`src/rtl/dcache_pkg.sv`:
```
// Shared types and address-field width helpers for the direct-mapped write-through dcache.
package dcache_pkg;

  typedef enum logic [1:0] {
    IDLE   = 2'd0,
    REFILL = 2'd1,
    WRITE  = 2'd2
  } state_e;

  localparam int OFF_W = 2;

  function automatic int word_w(input int words);
    return $clog2(words);
  endfunction

  function automatic int set_w(input int sets);
    return $clog2(sets);
  endfunction

  function automatic int tag_w(input int width, input int sets, input int words);
    return width - OFF_W - $clog2(sets) - $clog2(words);
  endfunction

endpackage

```
`src/rtl/dcache_array.sv`:
```
// Valid/tag/data storage for the dcache: asynchronous read, single-word synchronous write.
module dcache_array
  import dcache_pkg::*;
#(
  parameter int WIDTH = 32,
  parameter int SETS  = 16,
  parameter int WORDS = 4
) (
  input  logic                                   clk,
  input  logic                                   rst,
  input  logic [set_w(SETS)-1:0]                 i_set,
  input  logic [word_w(WORDS)-1:0]               i_rd_word,
  output logic                                   o_valid,
  output logic [tag_w(WIDTH, SETS, WORDS)-1:0]   o_tag,
  output logic [WIDTH-1:0]                       o_data,
  input  logic                                   i_data_we,
  input  logic [word_w(WORDS)-1:0]               i_wr_word,
  input  logic [WIDTH-1:0]                       i_wr_data,
  input  logic                                   i_fill_done,
  input  logic [tag_w(WIDTH, SETS, WORDS)-1:0]   i_fill_tag
);

  localparam int TB = tag_w(WIDTH, SETS, WORDS);

  logic [SETS-1:0]  r_valid;
  logic [TB-1:0]    r_tag  [SETS];
  logic [WIDTH-1:0] r_data [SETS][WORDS];

  assign o_valid = r_valid[i_set];
  assign o_tag   = r_tag[i_set];
  assign o_data  = r_data[i_set][i_rd_word];

  // Valid bits: cleared by reset, set once a line has been completely refilled
  always_ff @(posedge clk or negedge rst) begin
    if (!rst) begin
      r_valid <= '0;
    end else if (i_fill_done) begin
      r_valid[i_set] <= 1'b1;
    end
  end

  // Tag and data words need no reset; an invalid line is never observed as a hit
  always_ff @(posedge clk) begin
    if (i_fill_done) begin
      r_tag[i_set] <= i_fill_tag;
    end
    if (i_data_we) begin
      r_data[i_set][i_wr_word] <= i_wr_data;
    end
  end

endmodule

```
`src/rtl/dcache.sv`:
```
// Direct-mapped, write-through, no-write-allocate data cache with a valid/ready backing port.
// Optional hit/miss counters are enabled by defining DCACHE_STATS_EN.
module dcache
  import dcache_pkg::*;
#(
  parameter int WIDTH = 32,
  parameter int SETS  = 16,
  parameter int WORDS = 4
) (
  input  logic             clk,
  input  logic             rst,
  input  logic             req_M,
  input  logic             memWrite_M,
  input  logic [WIDTH-1:0] ALUResult_M,
  input  logic [WIDTH-1:0] writeData_M,
  output logic [WIDTH-1:0] readData_M,
  output logic             stall_M,
  output logic             mem_req,
  output logic             mem_we,
  output logic [WIDTH-1:0] mem_addr,
  output logic [WIDTH-1:0] mem_wdata,
  input  logic             mem_ready,
  input  logic [WIDTH-1:0] mem_rdata
`ifdef DCACHE_STATS_EN
  ,
  output logic [31:0]      hit_count,
  output logic [31:0]      miss_count
`endif
);

  localparam int WB = word_w(WORDS);
  localparam int SB = set_w(SETS);
  localparam int TB = tag_w(WIDTH, SETS, WORDS);

  logic [WB-1:0]    w_word;
  logic [SB-1:0]    w_set;
  logic [TB-1:0]    w_tag;
  logic             w_unused;
  logic             w_line_valid;
  logic [TB-1:0]    w_line_tag;
  logic             w_hit;
  logic             w_data_we;
  logic [WB-1:0]    w_wr_word;
  logic [WIDTH-1:0] w_wr_data;
  logic             w_fill_done;

  state_e        r_state, w_next;
  logic [WB-1:0] r_cnt, w_cnt_next;

  assign w_word   = ALUResult_M[OFF_W +: WB];
  assign w_set    = ALUResult_M[OFF_W + WB +: SB];
  assign w_tag    = ALUResult_M[WIDTH-1 -: TB];
  assign w_unused = ^ALUResult_M[OFF_W-1:0];
  assign w_hit    = w_line_valid && (w_line_tag == w_tag);

  dcache_array #(.WIDTH(WIDTH), .SETS(SETS), .WORDS(WORDS)) u_array (
    .clk         (clk),
    .rst         (rst),
    .i_set       (w_set),
    .i_rd_word   (w_word),
    .o_valid     (w_line_valid),
    .o_tag       (w_line_tag),
    .o_data      (readData_M),
    .i_data_we   (w_data_we),
    .i_wr_word   (w_wr_word),
    .i_wr_data   (w_wr_data),
    .i_fill_done (w_fill_done),
    .i_fill_tag  (w_tag)
  );

  // State and refill word counter
  always_ff @(posedge clk or negedge rst) begin
    if (!rst) begin
      r_state <= IDLE;
      r_cnt   <= '0;
    end else begin
      r_state <= w_next;
      r_cnt   <= w_cnt_next;
    end
  end

  // Next-state, stall and array-write decode
  always_comb begin
    w_next      = r_state;
    w_cnt_next  = r_cnt;
    stall_M     = 1'b0;
    w_data_we   = 1'b0;
    w_wr_word   = w_word;
    w_wr_data   = writeData_M;
    w_fill_done = 1'b0;
    case (r_state)
      IDLE: begin
        if (req_M && memWrite_M) begin
          stall_M = 1'b1;
          w_next  = WRITE;
        end else if (req_M && !w_hit) begin
          stall_M    = 1'b1;
          w_next     = REFILL;
          w_cnt_next = '0;
        end else begin
          stall_M = 1'b0;
        end
      end
      REFILL: begin
        stall_M = 1'b1;
        if (mem_ready) begin
          w_data_we  = 1'b1;
          w_wr_word  = r_cnt;
          w_wr_data  = mem_rdata;
          w_cnt_next = r_cnt + WB'(1);
          if (r_cnt == WB'(WORDS - 1)) begin
            w_fill_done = 1'b1;
            w_next      = IDLE;
          end else begin
            w_next = REFILL;
          end
        end else begin
          w_next = REFILL;
        end
      end
      WRITE: begin
        // The store retires on the ready edge, so stall drops in the same cycle
        if (mem_ready) begin
          stall_M   = 1'b0;
          w_next    = IDLE;
          w_data_we = w_hit;
        end else begin
          stall_M = 1'b1;
        end
      end
      default: begin
        w_next = IDLE;
      end
    endcase
  end

  // Backing-port outputs decoded from the registered state; inputs are held while stalled
  always_comb begin
    mem_req   = 1'b0;
    mem_we    = 1'b0;
    mem_addr  = '0;
    mem_wdata = '0;
    case (r_state)
      REFILL: begin
        mem_req  = 1'b1;
        mem_addr = {w_tag, w_set, r_cnt, 2'b00};
      end
      WRITE: begin
        mem_req   = 1'b1;
        mem_we    = 1'b1;
        mem_addr  = {ALUResult_M[WIDTH-1:OFF_W], 2'b00};
        mem_wdata = writeData_M;
      end
      default: begin
        mem_req = 1'b0;
      end
    endcase
  end

`ifdef DCACHE_STATS_EN
  logic        w_hit_evt;
  logic        w_miss_evt;
  logic [31:0] r_hit_cnt;
  logic [31:0] r_miss_cnt;

  // Retired load hits and store hits, and refill starts plus store misses
  always_comb begin
    w_hit_evt  = ((r_state == IDLE) && req_M && !memWrite_M && w_hit) ||
                 ((r_state == WRITE) && mem_ready && w_hit);
    w_miss_evt = ((r_state == IDLE) && req_M && !memWrite_M && !w_hit) ||
                 ((r_state == WRITE) && mem_ready && !w_hit);
  end

  // Saturating statistics counters
  always_ff @(posedge clk or negedge rst) begin
    if (!rst) begin
      r_hit_cnt  <= 32'd0;
      r_miss_cnt <= 32'd0;
    end else begin
      if (w_hit_evt && (r_hit_cnt != 32'hFFFF_FFFF)) begin
        r_hit_cnt <= r_hit_cnt + 32'd1;
      end
      if (w_miss_evt && (r_miss_cnt != 32'hFFFF_FFFF)) begin
        r_miss_cnt <= r_miss_cnt + 32'd1;
      end
    end
  end

  assign hit_count  = r_hit_cnt;
  assign miss_count = r_miss_cnt;
`endif

endmodule
```
`config.mk`:
```
export PLATFORM = ihp-sg13g2
export DESIGN_NAME = dcache
export DESIGN_NICKNAME = d
export VERILOG_FILES = /design/src/rtl/dcache_pkg.sv /design/src/rtl/dcache_array.sv /design/src/rtl/dcache.sv
export SDC_FILE = /design/constraint.sdc
export NUM_CORES = 2
export LEC_CHECK = 0
export BUFFER_PORTS_ARGS = -buffer_cell sg13g2_buf_4
export CAP_MARGIN = 20
export CORE_MARGIN = 30
export CORE_UTILIZATION = 54
export DETAILED_ROUTE_END_ITERATION = 8
export PLACE_DENSITY = 0.76
export SLEW_MARGIN = 20
export SYNTH_ARGS = -nofsm -noshare
export SYNTH_HDL_FRONTEND = slang
export SYNTH_SLANG_ARGS = --single-unit
```
`constraint.sdc`:
```
create_clock -name clk -period 2.2 [get_ports clk]
set_input_delay 0.33 -clock clk [delete_from_list [all_inputs] [get_ports clk]]
set_output_delay 0.33 -clock clk [all_outputs]
set_load 0.005 [all_outputs]
```
`ihp-sg13g2_excerpts/config.mk`:
```
# Excerpt of ihp-sg13g2/config.mk
# A value set with ?= is a default, which the design's own settings replace.
export DONT_USE_CELLS += \
sg13g2_lgcp_1 \
sg13g2_sighold \
sg13g2_slgcp_1 \
sg13g2_dfrbp_2
export IO_PLACER_V ?= Metal2
export IO_PLACER_H ?= Metal3
export CORE_MARGIN ?= 17.5
export PLACE_DENSITY ?= 0.65
export MIN_ROUTING_LAYER    ?= Metal2
export MAX_ROUTING_LAYER    ?= Metal5
```
`ihp-sg13g2_excerpts/tech.lef`:
```
# Excerpt of ihp-sg13g2/lef/sg13g2_tech.lef
LAYER Metal1
  TYPE ROUTING ;
  DIRECTION HORIZONTAL ;
  PITCH 0.42 ;
  WIDTH 0.16 ;
END Metal1
LAYER Metal2
  TYPE ROUTING ;
  DIRECTION VERTICAL ;
  PITCH 0.48 ;
  WIDTH 0.20 ;
END Metal2
LAYER Metal3
  TYPE ROUTING ;
  DIRECTION HORIZONTAL ;
  PITCH 0.42 ;
  WIDTH 0.20 ;
END Metal3
LAYER Metal4
  TYPE ROUTING ;
  DIRECTION VERTICAL ;
  PITCH 0.48 ;
  WIDTH 0.20 ;
END Metal4
LAYER Metal5
  TYPE ROUTING ;
  DIRECTION HORIZONTAL ;
  PITCH 0.42 ;
  WIDTH 0.20 ;
END Metal5
# Excerpt of ihp-sg13g2/lef/sg13g2_stdcell.lef
SITE CoreSite
  CLASS CORE ;
  SIZE 0.48 BY 3.78 ;
END CoreSite
```
`ihp-sg13g2_excerpts/setRC.tcl`:
```
# Excerpt of ihp-sg13g2/setRC.tcl
# kohm/um and pF/um, for estimates until the routed wires are extracted.
set_layer_rc -layer Metal2 -resistance 2.53519E-03 -capacitance 1.69121E-04
set_layer_rc -layer Metal3 -resistance 1.54329E-03 -capacitance 1.82832E-04
set_layer_rc -layer Metal4 -resistance 6.31424E-04 -capacitance 1.66454E-04
set_layer_rc -layer Metal5 -resistance 6.84051E-04 -capacitance 8.57431E-05
set_wire_rc -signal -resistance 2.07259E-03 -capacitance 1.73072E-04
set_wire_rc -clock -resistance 2.48603E-03 -capacitance 1.44812E-04
```
`ihp-sg13g2_excerpts/cells.lib`:
```
/* Parts of the Liberty data used for synthesis and timing (excerpt, values as in the source).
   Cells: for some kinds of gate, the type with the most instances after synthesis. Some cells of
   the worst setup path after layout are included. Delay tables are given for some arcs of that
   path. Of an arc's conditions, only those that set its delay on the path are kept. Everything else
   is left out. */
/* ihp-sg13g2/lib/sg13g2_stdcell_typ_1p20V_25C.lib */
library (sg13g2_stdcell_typ_1p20V_25C) {
  delay_model : table_lookup;
  capacitive_load_unit (1,pf);
  leakage_power_unit : "1pW";
  time_unit : "1ns";
  voltage_unit : "1V";
  nom_temperature : 25;
  nom_voltage : 1.2;
  operating_conditions (sg13g2_stdcell_typ_1p20V_25C) {
    process : 1;
    temperature : 25;
    voltage : 1.2;
  }
  lu_table_template (TIMING_DELAY_7x7ds1) {
    variable_1 : input_net_transition;
    variable_2 : total_output_net_capacitance;
  }
  cell (sg13g2_a22oi_1) {
    area : 10.8486;
    cell_leakage_power : 138.865;
    pin (Y) {
      direction : "output";
      function : "!((A1*A2)+(B1*B2))";
      timing () {
        related_pin : "B1";
        timing_sense : negative_unate;
        timing_type : combinational;
        when : "(A1 * !A2)";
        cell_fall (TIMING_DELAY_7x7ds1) {
          index_1 ("0.0186, 0.0966, 0.174, 0.3294, 0.6408, 1.263, 2.5074");
          index_2 ("0.001, 0.0234, 0.039, 0.0648, 0.108, 0.18, 0.3");
          values ( \
            "0.0392895, 0.132523, 0.196442, 0.30198, 0.478713, 0.772767, 1.26256", \
            "0.0650739, 0.169775, 0.234439, 0.340291, 0.517098, 0.811561, 1.30114", \
            "0.0807496, 0.201356, 0.269038, 0.376183, 0.553323, 0.847641, 1.33809", \
            "0.101953, 0.253105, 0.329126, 0.443632, 0.624518, 0.919581, 1.40981", \
            "0.129183, 0.333669, 0.427206, 0.559187, 0.756708, 1.06264, 1.55541", \
            "0.164868, 0.452975, 0.575339, 0.742205, 0.976654, 1.3183, 1.8381", \
            "0.213162, 0.613124, 0.787726, 1.0131, 1.31454, 1.73101, 2.32556" \
          );
        }
      }
    }
    pin (A1) {
      direction : "input";
      capacitance : 0.00310361;
      rise_capacitance : 0.00308057;
      fall_capacitance : 0.00312665;
    }
    pin (A2) {
      direction : "input";
      capacitance : 0.00309569;
      rise_capacitance : 0.00314706;
      fall_capacitance : 0.00304433;
    }
    pin (B1) {
      direction : "input";
      capacitance : 0.00303787;
      rise_capacitance : 0.00317505;
      fall_capacitance : 0.0029007;
    }
    pin (B2) {
      direction : "input";
      capacitance : 0.00301539;
      rise_capacitance : 0.00307879;
      fall_capacitance : 0.002952;
    }
  }
  cell (sg13g2_dfrbpq_1) {
    area : 48.9888;
    cell_leakage_power : 510.516;
    pin (Q) {
      direction : "output";
      function : "IQ";
    }
    pin (CLK) {
      direction : "input";
      capacitance : 0.00276968;
      rise_capacitance : 0.00296935;
      fall_capacitance : 0.00253673;
    }
    pin (D) {
      direction : "input";
      capacitance : 0.00141962;
      rise_capacitance : 0.00140953;
      fall_capacitance : 0.00142972;
    }
    pin (RESET_B) {
      direction : "input";
      capacitance : 0.00508666;
      rise_capacitance : 0.00509659;
      fall_capacitance : 0.00507838;
    }
    ff (IQ,IQN) {
      clear : "RESET_B'";
      clocked_on : "CLK";
      next_state : "D";
    }
  }
  cell (sg13g2_inv_1) {
    area : 5.4432;
    cell_leakage_power : 63.0032;
    pin (Y) {
      direction : "output";
      function : "!(A)";
    }
    pin (A) {
      direction : "input";
      capacitance : 0.00286745;
      rise_capacitance : 0.0029192;
      fall_capacitance : 0.00281571;
    }
  }
  cell (sg13g2_mux4_1) {
    area : 38.1024;
    pin (X) {
      direction : "output";
      function : "(A0*(!S0*!S1))+(A1*(S0*!S1))+(A2*(!S0*S1))+(A3*(S0*S1))";
      timing () {
        related_pin : "S0";
        timing_sense : negative_unate;
        timing_type : combinational;
        when : "(A2 * !A3 * S1)";
        cell_fall (TIMING_DELAY_7x7ds1) {
          index_1 ("0.0186, 0.0966, 0.174, 0.3294, 0.6408, 1.263, 2.5074");
          index_2 ("0.001, 0.0234, 0.039, 0.0648, 0.108, 0.18, 0.3");
          values ( \
            "0.194835, 0.275779, 0.316005, 0.376246, 0.473544, 0.633285, 0.898353", \
            "0.234428, 0.315231, 0.355565, 0.416041, 0.513167, 0.672991, 0.938279", \
            "0.259685, 0.3404, 0.380296, 0.440952, 0.538142, 0.697789, 0.963171", \
            "0.296848, 0.377372, 0.417106, 0.477745, 0.574825, 0.734406, 0.999884", \
            "0.352369, 0.433161, 0.472763, 0.533236, 0.630368, 0.789764, 1.05485", \
            "0.432988, 0.514317, 0.554269, 0.61458, 0.711835, 0.871289, 1.13639", \
            "0.545097, 0.628162, 0.66899, 0.729649, 0.827378, 0.987331, 1.25271" \
          );
        }
      }
    }
    pin (A0) {
      direction : "input";
      capacitance : 0.0027824;
      rise_capacitance : 0.00282588;
      fall_capacitance : 0.00273892;
    }
    pin (A1) {
      direction : "input";
      capacitance : 0.00275974;
      rise_capacitance : 0.00280055;
      fall_capacitance : 0.00271894;
    }
    pin (A2) {
      direction : "input";
      capacitance : 0.00278105;
      rise_capacitance : 0.0028228;
      fall_capacitance : 0.0027393;
    }
    pin (A3) {
      direction : "input";
      capacitance : 0.00284281;
      rise_capacitance : 0.00288339;
      fall_capacitance : 0.00280222;
    }
    pin (S0) {
      direction : "input";
      capacitance : 0.00824878;
      rise_capacitance : 0.00983066;
      fall_capacitance : 0.0066669;
    }
    pin (S1) {
      direction : "input";
      capacitance : 0.00501805;
      rise_capacitance : 0.0050733;
      fall_capacitance : 0.0049628;
    }
  }
  cell (sg13g2_nor3_2) {
    area : 16.3296;
    pin (Y) {
      direction : "output";
      function : "!(A+B+C)";
      timing () {
        related_pin : "B";
        timing_sense : negative_unate;
        timing_type : combinational;
        cell_rise (TIMING_DELAY_7x7ds1) {
          index_1 ("0.0186, 0.0966, 0.174, 0.3294, 0.6408, 1.263, 2.5074");
          index_2 ("0.001, 0.0468, 0.078, 0.1296, 0.216, 0.36, 0.6");
          values ( \
            "0.0646975, 0.269395, 0.406645, 0.633352, 1.01275, 1.64505, 2.69874", \
            "0.0892436, 0.298488, 0.43628, 0.663492, 1.04352, 1.67575, 2.72967", \
            "0.103805, 0.324675, 0.46273, 0.689967, 1.07028, 1.70316, 2.75697", \
            "0.121817, 0.374676, 0.516109, 0.744561, 1.12484, 1.75806, 2.81241", \
            "0.144463, 0.459076, 0.61494, 0.853322, 1.23753, 1.87139, 2.92623", \
            "0.178861, 0.584793, 0.771326, 1.04058, 1.44919, 2.09473, 3.1501", \
            "0.233236, 0.762208, 1.00207, 1.33103, 1.8054, 2.50736, 3.5984" \
          );
        }
      }
    }
    pin (A) {
      direction : "input";
      capacitance : 0.00575969;
      rise_capacitance : 0.00569391;
      fall_capacitance : 0.00582547;
    }
    pin (B) {
      direction : "input";
      capacitance : 0.0057518;
      rise_capacitance : 0.00575015;
      fall_capacitance : 0.00575344;
    }
    pin (C) {
      direction : "input";
      capacitance : 0.00557185;
      rise_capacitance : 0.00574315;
      fall_capacitance : 0.00540054;
    }
  }
}
```
-- Yosys cells after proc, flatten, opt, wreduce, memory -nomap -nowiden
Memory sizes are Yosys's and may differ from the RTL's.
Index checks and enable logic that the tools add are counted.
Widths: inputs -> output; s select.
- register bits: 20
- bits in writable memories: 2432
- input port bits: 101
- output and inout port bits: 99
- word-level logic and storage cells: 75
- memories: 2
- add/sub/neg operators: 1
- order comparisons: 5
- eq/ne operators: 9
- muxes and demuxes: 41
- bitwise gates (word level): 3
- reduce and logical (&&, ||, !) cells: 11
- memories (name ; depth ; bits a word ; read ports ; clocked after memory_dff ; write ports ; RTL line ; source):
    u_array.r_data ; 16 ; 128 ; 1 ; 0 ; 1 ; dcache_array.sv:27 ; logic [WIDTH-1:0] r_data [SETS][WORDS];
    u_array.r_tag ; 16 ; 24 ; 1 ; 0 ; 1 ; dcache_array.sv:26 ; logic [TB-1:0] r_tag [SETS];
- operator list (cell ; count):
    $mux 32 ; 6
    $mux 128 ; 1
    $bmux 32 s2 ; 1
    $demux 32 s2 ; 1
    $pmux 32 s2 ; 1
    $eq 24x24->1 ; 1
    $mux 2 ; 9
    $mux 1 ; 16
    $or 16x16->16 ; 1
    $ne 2x2->1 const B ; 4
    $ge 3x3->1 const B ; 2
    $not 2->3 ; 2
    $pmux 2 s3 ; 1
    $logic_and 1x1->1 ; 5
    $lt 4x5->1 const B ; 1
    $bmux 1 s4 ; 1
    $demux 1 s4 ; 1
    $eq 2x2->1 const B ; 2
    $ge 4x1->1 const B ; 1
    $pmux 2 s2 ; 1
    $reduce_and 4->1 ; 1
    $lt 3x1->1 const B ; 1
    $ne 3x3->1 const B ; 1
    $pmux 1 s3 ; 1
    8 further kinds ; 8

-- Depth between registers and ports, before layout
- depth after elaboration: 8
- mapped depth: 19
- depth with buffers taken out: 9

-- Cells and area by module
A second synthesis with hierarchy kept.
- cell total of the unflattened synthesis: 7573
- area, all modules: 215198.5 um^2
- modules (own cells, without submodules) (module ; times used ; cells each ; area an instance (um^2) ; seq. area each (um^2)):
    dcache_array ; 1 ; 7383 ; 212734.7 ; 119924.6
    dcache ; 1 ; 190 ; 2463.7 ; 196.0

-- Worst setup path after synthesis
OpenSTA, ideal clock, no wires.
- path kind: input to register
- start point: input port ALUResult_M[5]
- end point: memory u_array.r_data[6][38] in the netlist's numbering
- library setup time: 0.117 ns
- data arrival time: 2.184 ns
- required time: 2.083 ns
- setup slack: -0.101 ns
- stages on the path: 17
- path buffers: 9
- cell sequence: buf_16 -> buf_16 -> buf_8 -> mux4_1 -> mux4_1 -> xor2_1 -> nor2_1 -> and4_1 -> buf_8 -> buf_16 -> nand4_1 -> buf_4 -> buf_16 -> a21oi_2 -> buf_16 -> buf_16 -> a21o_1
- longest elaborated chain between the ends: 7
- elaborated cells on any way between the ends: 9
- classes of those cells: eq/ne (1); mux (6); reduce/logical (1); memory (1)
- ends and longest elaborated chain (element ; RTL line ; source):
    start: declaration ; dcache.sv:14 ; input logic [WIDTH-1:0] ALUResult_M,
    $mem_v2 16x24 or $bmux 1 s4 (tied branches) ; -- ;
    $eq 24x24->1 or $mux 1 (tied branches) ; dcache.sv:54, dcache_array.sv:29 ;
    $logic_and 1x1->1 ; dcache.sv:54 ; assign w_hit = w_line_valid && (w_line_tag == w_tag);
    $mux 1 ; dcache.sv:123 ; if (mem_ready) begin
    $pmux 1 s2 ; dcache.sv:91 ; case (r_state)
    $mux 1 ; dcache_array.sv:47 ; if (i_data_we) begin
    $mux 128 (not written as such) ; dcache_array.sv:48 ; r_data[i_set][i_wr_word] <= i_wr_data;
    end: declaration ; dcache_array.sv:27 ;
Parallel ways exist; a longest one is shown, timed or not. The select of a mux whose other input is x is not followed.

-- Final worst setup path
- start point: input port ALUResult_M[5]
- end point: output port stall_M
- longest elaborated chain between the ends: 8
- elaborated cells on any way between the ends: 10
- classes of those cells: eq/ne (1); mux (5); reduce/logical (3); memory (1)
- ends and longest elaborated chain (element ; RTL line ; source):
    $mem_v2 16x24 or $bmux 1 s4 (tied branches) ; -- ;
    $eq 24x24->1 or $mux 1 (tied branches) ; dcache.sv:54, dcache_array.sv:29 ;
    $logic_and 1x1->1 * ; dcache.sv:54 ;
    $logic_not 1->1 * ; dcache.sv:96 ; end else if (req_M && !w_hit) begin
    $logic_and 1x1->1 * ; dcache.sv:96 ;
    $mux 1 * ; dcache.sv:96 ;
    $mux 1 * ; dcache.sv:93 ; if (req_M && memWrite_M) begin
    $pmux 1 s3 * ; dcache.sv:91 ;
    end: declaration ; dcache.sv:17 ; output logic stall_M,
Every way passes the cells marked *; elsewhere a longest branch is shown, timed or not. The select of a mux whose other input is x is not followed.

-- The excerpt's cells in the synthesized netlist
- cells by type (cell type ; count ; total area (um^2)):
    dfrbpq_1 ; 2452 ; 120120.5
    a22oi_1 ; 914 ; 9915.6
    inv_1 ; 908 ; 4942.4
    mux4_1 ; 757 ; 28843.5
    nor3_2 ; 7 ; 114.3
    types not in the excerpt (36) ; 5265 ; 60528.4
    all cells ; 10303 ; 224464.8

-- Slew, load and delay along the final worst setup path
Loads are pin plus wire capacitance. Wire resistance can move a delay away from a plain table lookup.
- path kind: input to output
- arrival at the input port: 0.3300 ns
- arc by arc (cell type ; arc ; edges ; input wire delay (ns) ; input slew (ns) ; fanout ; output load (pF) ; arc delay (ns)):
    buf_8 ; A -> X ; rise -> rise ; 0.0003 ; 0.0005 ; 6 ; 0.0796 ; 0.0747
    buf_2 ; A -> X ; rise -> rise ; 0.0037 ; 0.0516 ; 8 ; 0.1024 ; 0.2187
    mux4_1 ; S0 -> X ; rise -> fall ; 0.0007 ; 0.2137 ; 1 ; 0.0066 ; 0.2895
    mux2_1 ; A1 -> X ; fall -> fall ; 0.0001 ; 0.0505 ; 1 ; 0.0070 ; 0.1302
    xor2_1 ; B -> X ; fall -> fall ; 0.0001 ; 0.0456 ; 1 ; 0.0372 ; 0.2045
    nor4_2 ; B -> Y ; fall -> rise ; 0.0019 ; 0.2244 ; 1 ; 0.0217 ; 0.2850
    a22oi_1 ; B1 -> Y ; rise -> fall ; 0.0007 ; 0.2415 ; 1 ; 0.0155 ; 0.1762
    buf_4 ; A -> X ; fall -> fall ; 0.0004 ; 0.1360 ; 2 ; 0.0316 ; 0.1338
    nand2b_2 ; A_N -> Y ; fall -> fall ; 0.0015 ; 0.0412 ; 2 ; 0.0141 ; 0.1249
    buf_8 ; A -> X ; fall -> fall ; 0.0002 ; 0.0570 ; 2 ; 0.0164 ; 0.0867
    nor3_2 ; B -> Y ; fall -> rise ; 0.0003 ; 0.0229 ; 2 ; 0.0227 ; 0.1627
    buf_1 ; A -> X ; rise -> rise ; 0.0007 ; 0.1743 ; 1 ; 0.0055 ; 0.1173
    o21ai_1 ; A2 -> Y ; rise -> fall ; 0.0000 ; 0.0373 ; 1 ; 0.0119 ; 0.0922
    a21o_2 ; A1 -> X ; fall -> fall ; 0.0002 ; 0.0891 ; 1 ; 0.0261 ; 0.1852
    buf_4 ; A -> X ; fall -> fall ; 0.0013 ; 0.0649 ; 1 ; 0.0207 ; 0.0983
- data arrival time: 2.7227 ns
- required time: 1.8700 ns
- setup slack: -0.8527 ns

==> flow_summary_export.csv <==
group,metric,value,unit
status,outcome,"finished, violations left",
status,violations_in_the_final_reports,"fanout limit, setup timing",
clock_tree,tritoncts_num_sinks,2452,
timing,worst-slew-pin-transition,689,ps
floorplanning,top_level_ports,200,
yosys,postSynth.topFlopCell,"dfrbpq_1",
cells_and_area,area_occupied_by_multi_input_gates,80800,um2
global_route,gr-total-overflow,0,
global_route,number_of_global_route_vias_before_repair,98800,
timing,min_period_over_period,1.39,
floorplanning,dieArea,497000,um2
timing,timing.fmax,0.328,GHz
timing,period_minus_slack,3050,ps
timing,final.setup_skew,15.6,ps
cells_and_area,layout-drive-gt1-share,0.154,
cells_and_area,flow.area_growth_from_synthesis,26.6,%
floorplanning,floorplan.tapcells,0,
power,vdd.ir_drop.worst,11000,uV
placement,finalWeightedCongestion,0.527,
placement,place.port_buffers,195,
power,power_density_over_the_cells,489,nW/um2
yosys,ys_warn_count,1,
cells_and_area,design.final.nets,14700,
yosys,post_synth_inst_count,10300,
drt,metal4RoutedLength,61400,um
floorplanning,die-height,705,um
drt,vias,101000,
clock_tree,cts_root_buffer,"buf_16",
yosys,netlist.area_leader.share,0.535,
drt,drc,0,
drt,ant_nets,0,
yosys,netlist_area,224000,um2
power,leakagePower,10.9,uW
cells_and_area,filler_cell_count,16500,
worst_setup_path,cp_data_required_time,1870,ps
global_route,initial_antenna_violation_count,5,
timing,setup_slack,-853,ps
clock_tree,cts_max_path_buffers,4,
placement,detailed_place_hpwl,456000,um
cells_and_area,finalCoreUtilization,0.687,
drt,via_per_inst,6.92,
min_path,worst_hold_class,"in -> reg",
clock_tree,cts_tree,"built",
worst_setup_path,setup.reg_to_reg.worst_slack,-560,ps
floorplanning,initial_core_util,0.542,
drt,route.detailed.wl_per_inst,41.5,um
worst_setup_path,crit-reg2reg-launch,"u_array.r_tag[11][11]$_DFFE_PP_",
yosys,syn-mean-instance-area,21.8,um2
floorplanning,rows,170,
worst_setup_path,critical_setup_path_class,"in -> out",
run,drv_cap,0,
worst_setup_path,crit_start,"ALUResult_M[5]",
floorplanning,die-width,705,um
drt,number_of_drc_violations_after_detailed_routing_iteration_0,9156,
global_route,grt_max_degree,17,
timing,finalHoldViolations,0,
worst_setup_path,timing.critical_path.arrival,2720,ps
worst_setup_path,crit_path_start_kind,"input pin",
global_route,grt_pass1_wl,861000,um
worst_setup_path,crit_path_max_fanout,8,
timing,max_fanout_violation_count,1,
drt,postRouteWirelength,606000,um
yosys,synth-seq-area-share,0.535,
timing,rsz0062_at_grt,"true",
timing,slew_viol_final,0,
placement,place_ws,-1040,ps
timing,setup_viol,2125,
worst_setup_path,setup.worst_path.end_class,"output pin",
floorplanning,core_area,414000,um2
timing,slew_headroom,0.725,
yosys,yosys.area.top_type,"dfrbpq_1",
min_path,hold_path_startpoint,"ALUResult_M[19]",
yosys,ys_ff_latch,2452,
drt,route.metal3.wl,248000,um
yosys,post_synth_main_area_contributors,"dfrbpq_1 (54%), mux4_1 (13%), a22oi_1 (4.4%), mux2_1 (3.6%), buf_8 (3.3%)",
cells_and_area,sequential_cell_area,120000,um2
drt,metal2Wirelength,295000,um
clock_tree,cts_max_level,6,
clock_tree,clkSlewWorstSetupHoldPaths,20,ps
drt,routed.top_layer,"Metal5",
clock_tree,clk-insertion-delay-late,480,ps
drt,drt_pre_antenna_iters,5,
clock_tree,cts_inserted_buffers,388,
global_route,global_route.usage.total,0.151,
timing,final.hold.worst_slack,166,ps
yosys,yosys.cell_types.count,41,
routing by layer:
layer	GRT usage	vias up
Metal2	0.369	49200
Metal4	0.0265	143
Metal5	0.00117	-
Metal3	0.224	5982
Metal1	-	45800
where the power goes:
part           switching (uW)  total, uW  internal [uW]
registers                3970      76500          72500
clock network           14000      40500          26500
logic                   11200      22200          10900
total                   29200     139000         110000
placed cells by master (no fill, tap or decap), types with 10 or more instances in the layout:
master / instances
xnor2_1: 21
mux2_1: 445
nand3_1: 278
nand2_1: 324
nand3b_1: 195
o21ai_1: 532
buf_4: 513
inv_1: 908
buf_16: 551
nor4_2: 38
a21oi_1: 468
a21o_1: 579
dfrbpq_1: 2452
nand2b_1: 24
or2_1: 19
dlygate4sd3_1: 11
mux4_1: 757
nor2_1: 381
and2_1: 105
nor3_1: 393
buf_1: 1048
buf_8: 727
buf_2: 364
a22oi_1: 914
a21oi_2: 29
tiehi: 2432
nand4_1: 22
nor2b_1: 10
logic make-up after synthesis:
family	count (synthesis)	share of synthesized area
compound gates	2524	0.119
buf+inv	2268	0.105
flops	2452	0.535
xor+xnor	28	0.00181
other cells	2	0.0000647
simple gates	1827	0.0742
mux	1202	0.164
critical path, cell delays in order:
cell      delay [ps]
buf_8             70
buf_2            220
mux4_1           290
mux2_1           130
xor2_1           200
nor4_2           280
a22oi_1          180
buf_4            130
nand2b_2         120
buf_8             90
nor3_2           160
buf_1            120
o21ai_1           90
a21o_2           190
buf_4            100
area by class of cell:
type	count	area share
clock buffers	401	0.0640
repair buffers	2813	0.149
flip-flops and latches	2452	0.423
clock inverters	1	0.0000383
inverters	909	0.0174
diodes	5	0.0000957
tie cells	2434	0.0621
multi-input cells	5581	0.284
repair_timing:
action | in CTS | in global routing
setup endpoints to repair | 2128 | 2145
gates resized for setup | 443 | 12
pin swaps | 20 | 10
setup buffers | 74 | 18
hold buffers | 8 | 3
hold endpoints to repair | 14 | 4
synthesized netlist by cell type (8+ instances only):
master / instances
nor3_1: 393
buf_8: 315
inv_1: 908
a22oi_1: 914
nand3_1: 278
buf_1: 640
nor2b_1: 10
mux2_1: 445
dfrbpq_1: 2452
o21ai_1: 532
xnor2_1: 21
nor4_1: 8
a21oi_1: 470
mux4_1: 757
nand2_1: 324
or2_1: 19
and2_1: 106
nor2_1: 383
nand3b_1: 195
nor4_2: 37
nand4_1: 22
a21oi_2: 27
a21o_1: 580
nand2b_1: 25
buf_16: 54
buf_2: 183
buf_4: 167
flip-flops by register name, indices dropped and copies added, names as in the netlist:
| register | flops |
|---|---|
| r_cnt | 2 |
| u_array.r_tag | 384 |
| u_array.r_data | 2048 |
| r_state | 2 |
| u_array.r_valid | 16 |
metrics by stage:
step / power [uW] / setup TNS [ps] / std cells / instance area, um2
after floorplan: 88000 / -19970 / 12700 / 242000
after global placement: 96100 / -1739930 / 14100 / 262000
after detailed placement: 97400 / -1781030 / 14100 / 262000
after CTS: 138000 / -901020 / 14600 / 284000
after global routing: 142000 / -980450 / 14600 / 284000
final: 139000 / -821830 / 14600 / 284000
final timing paths:
kind / cells after the start / to
max: 15 / stall_M
min: 3 / u_array.r_tag[10][11]$_DFFE_PP_
max reg2reg: 16 / u_array.r_data[8][98]$_DFFE_PP_
min reg2reg: 2 / u_array.r_tag[5][10]$_DFFE_PP_
max in group asynchronous: 4 / u_array.r_valid[15]$_DFFE_PN0P_
min in group asynchronous: 2 / u_array.r_valid[1]$_DFFE_PN0P_
No activity file was read; power rests on OpenSTA's default activity.
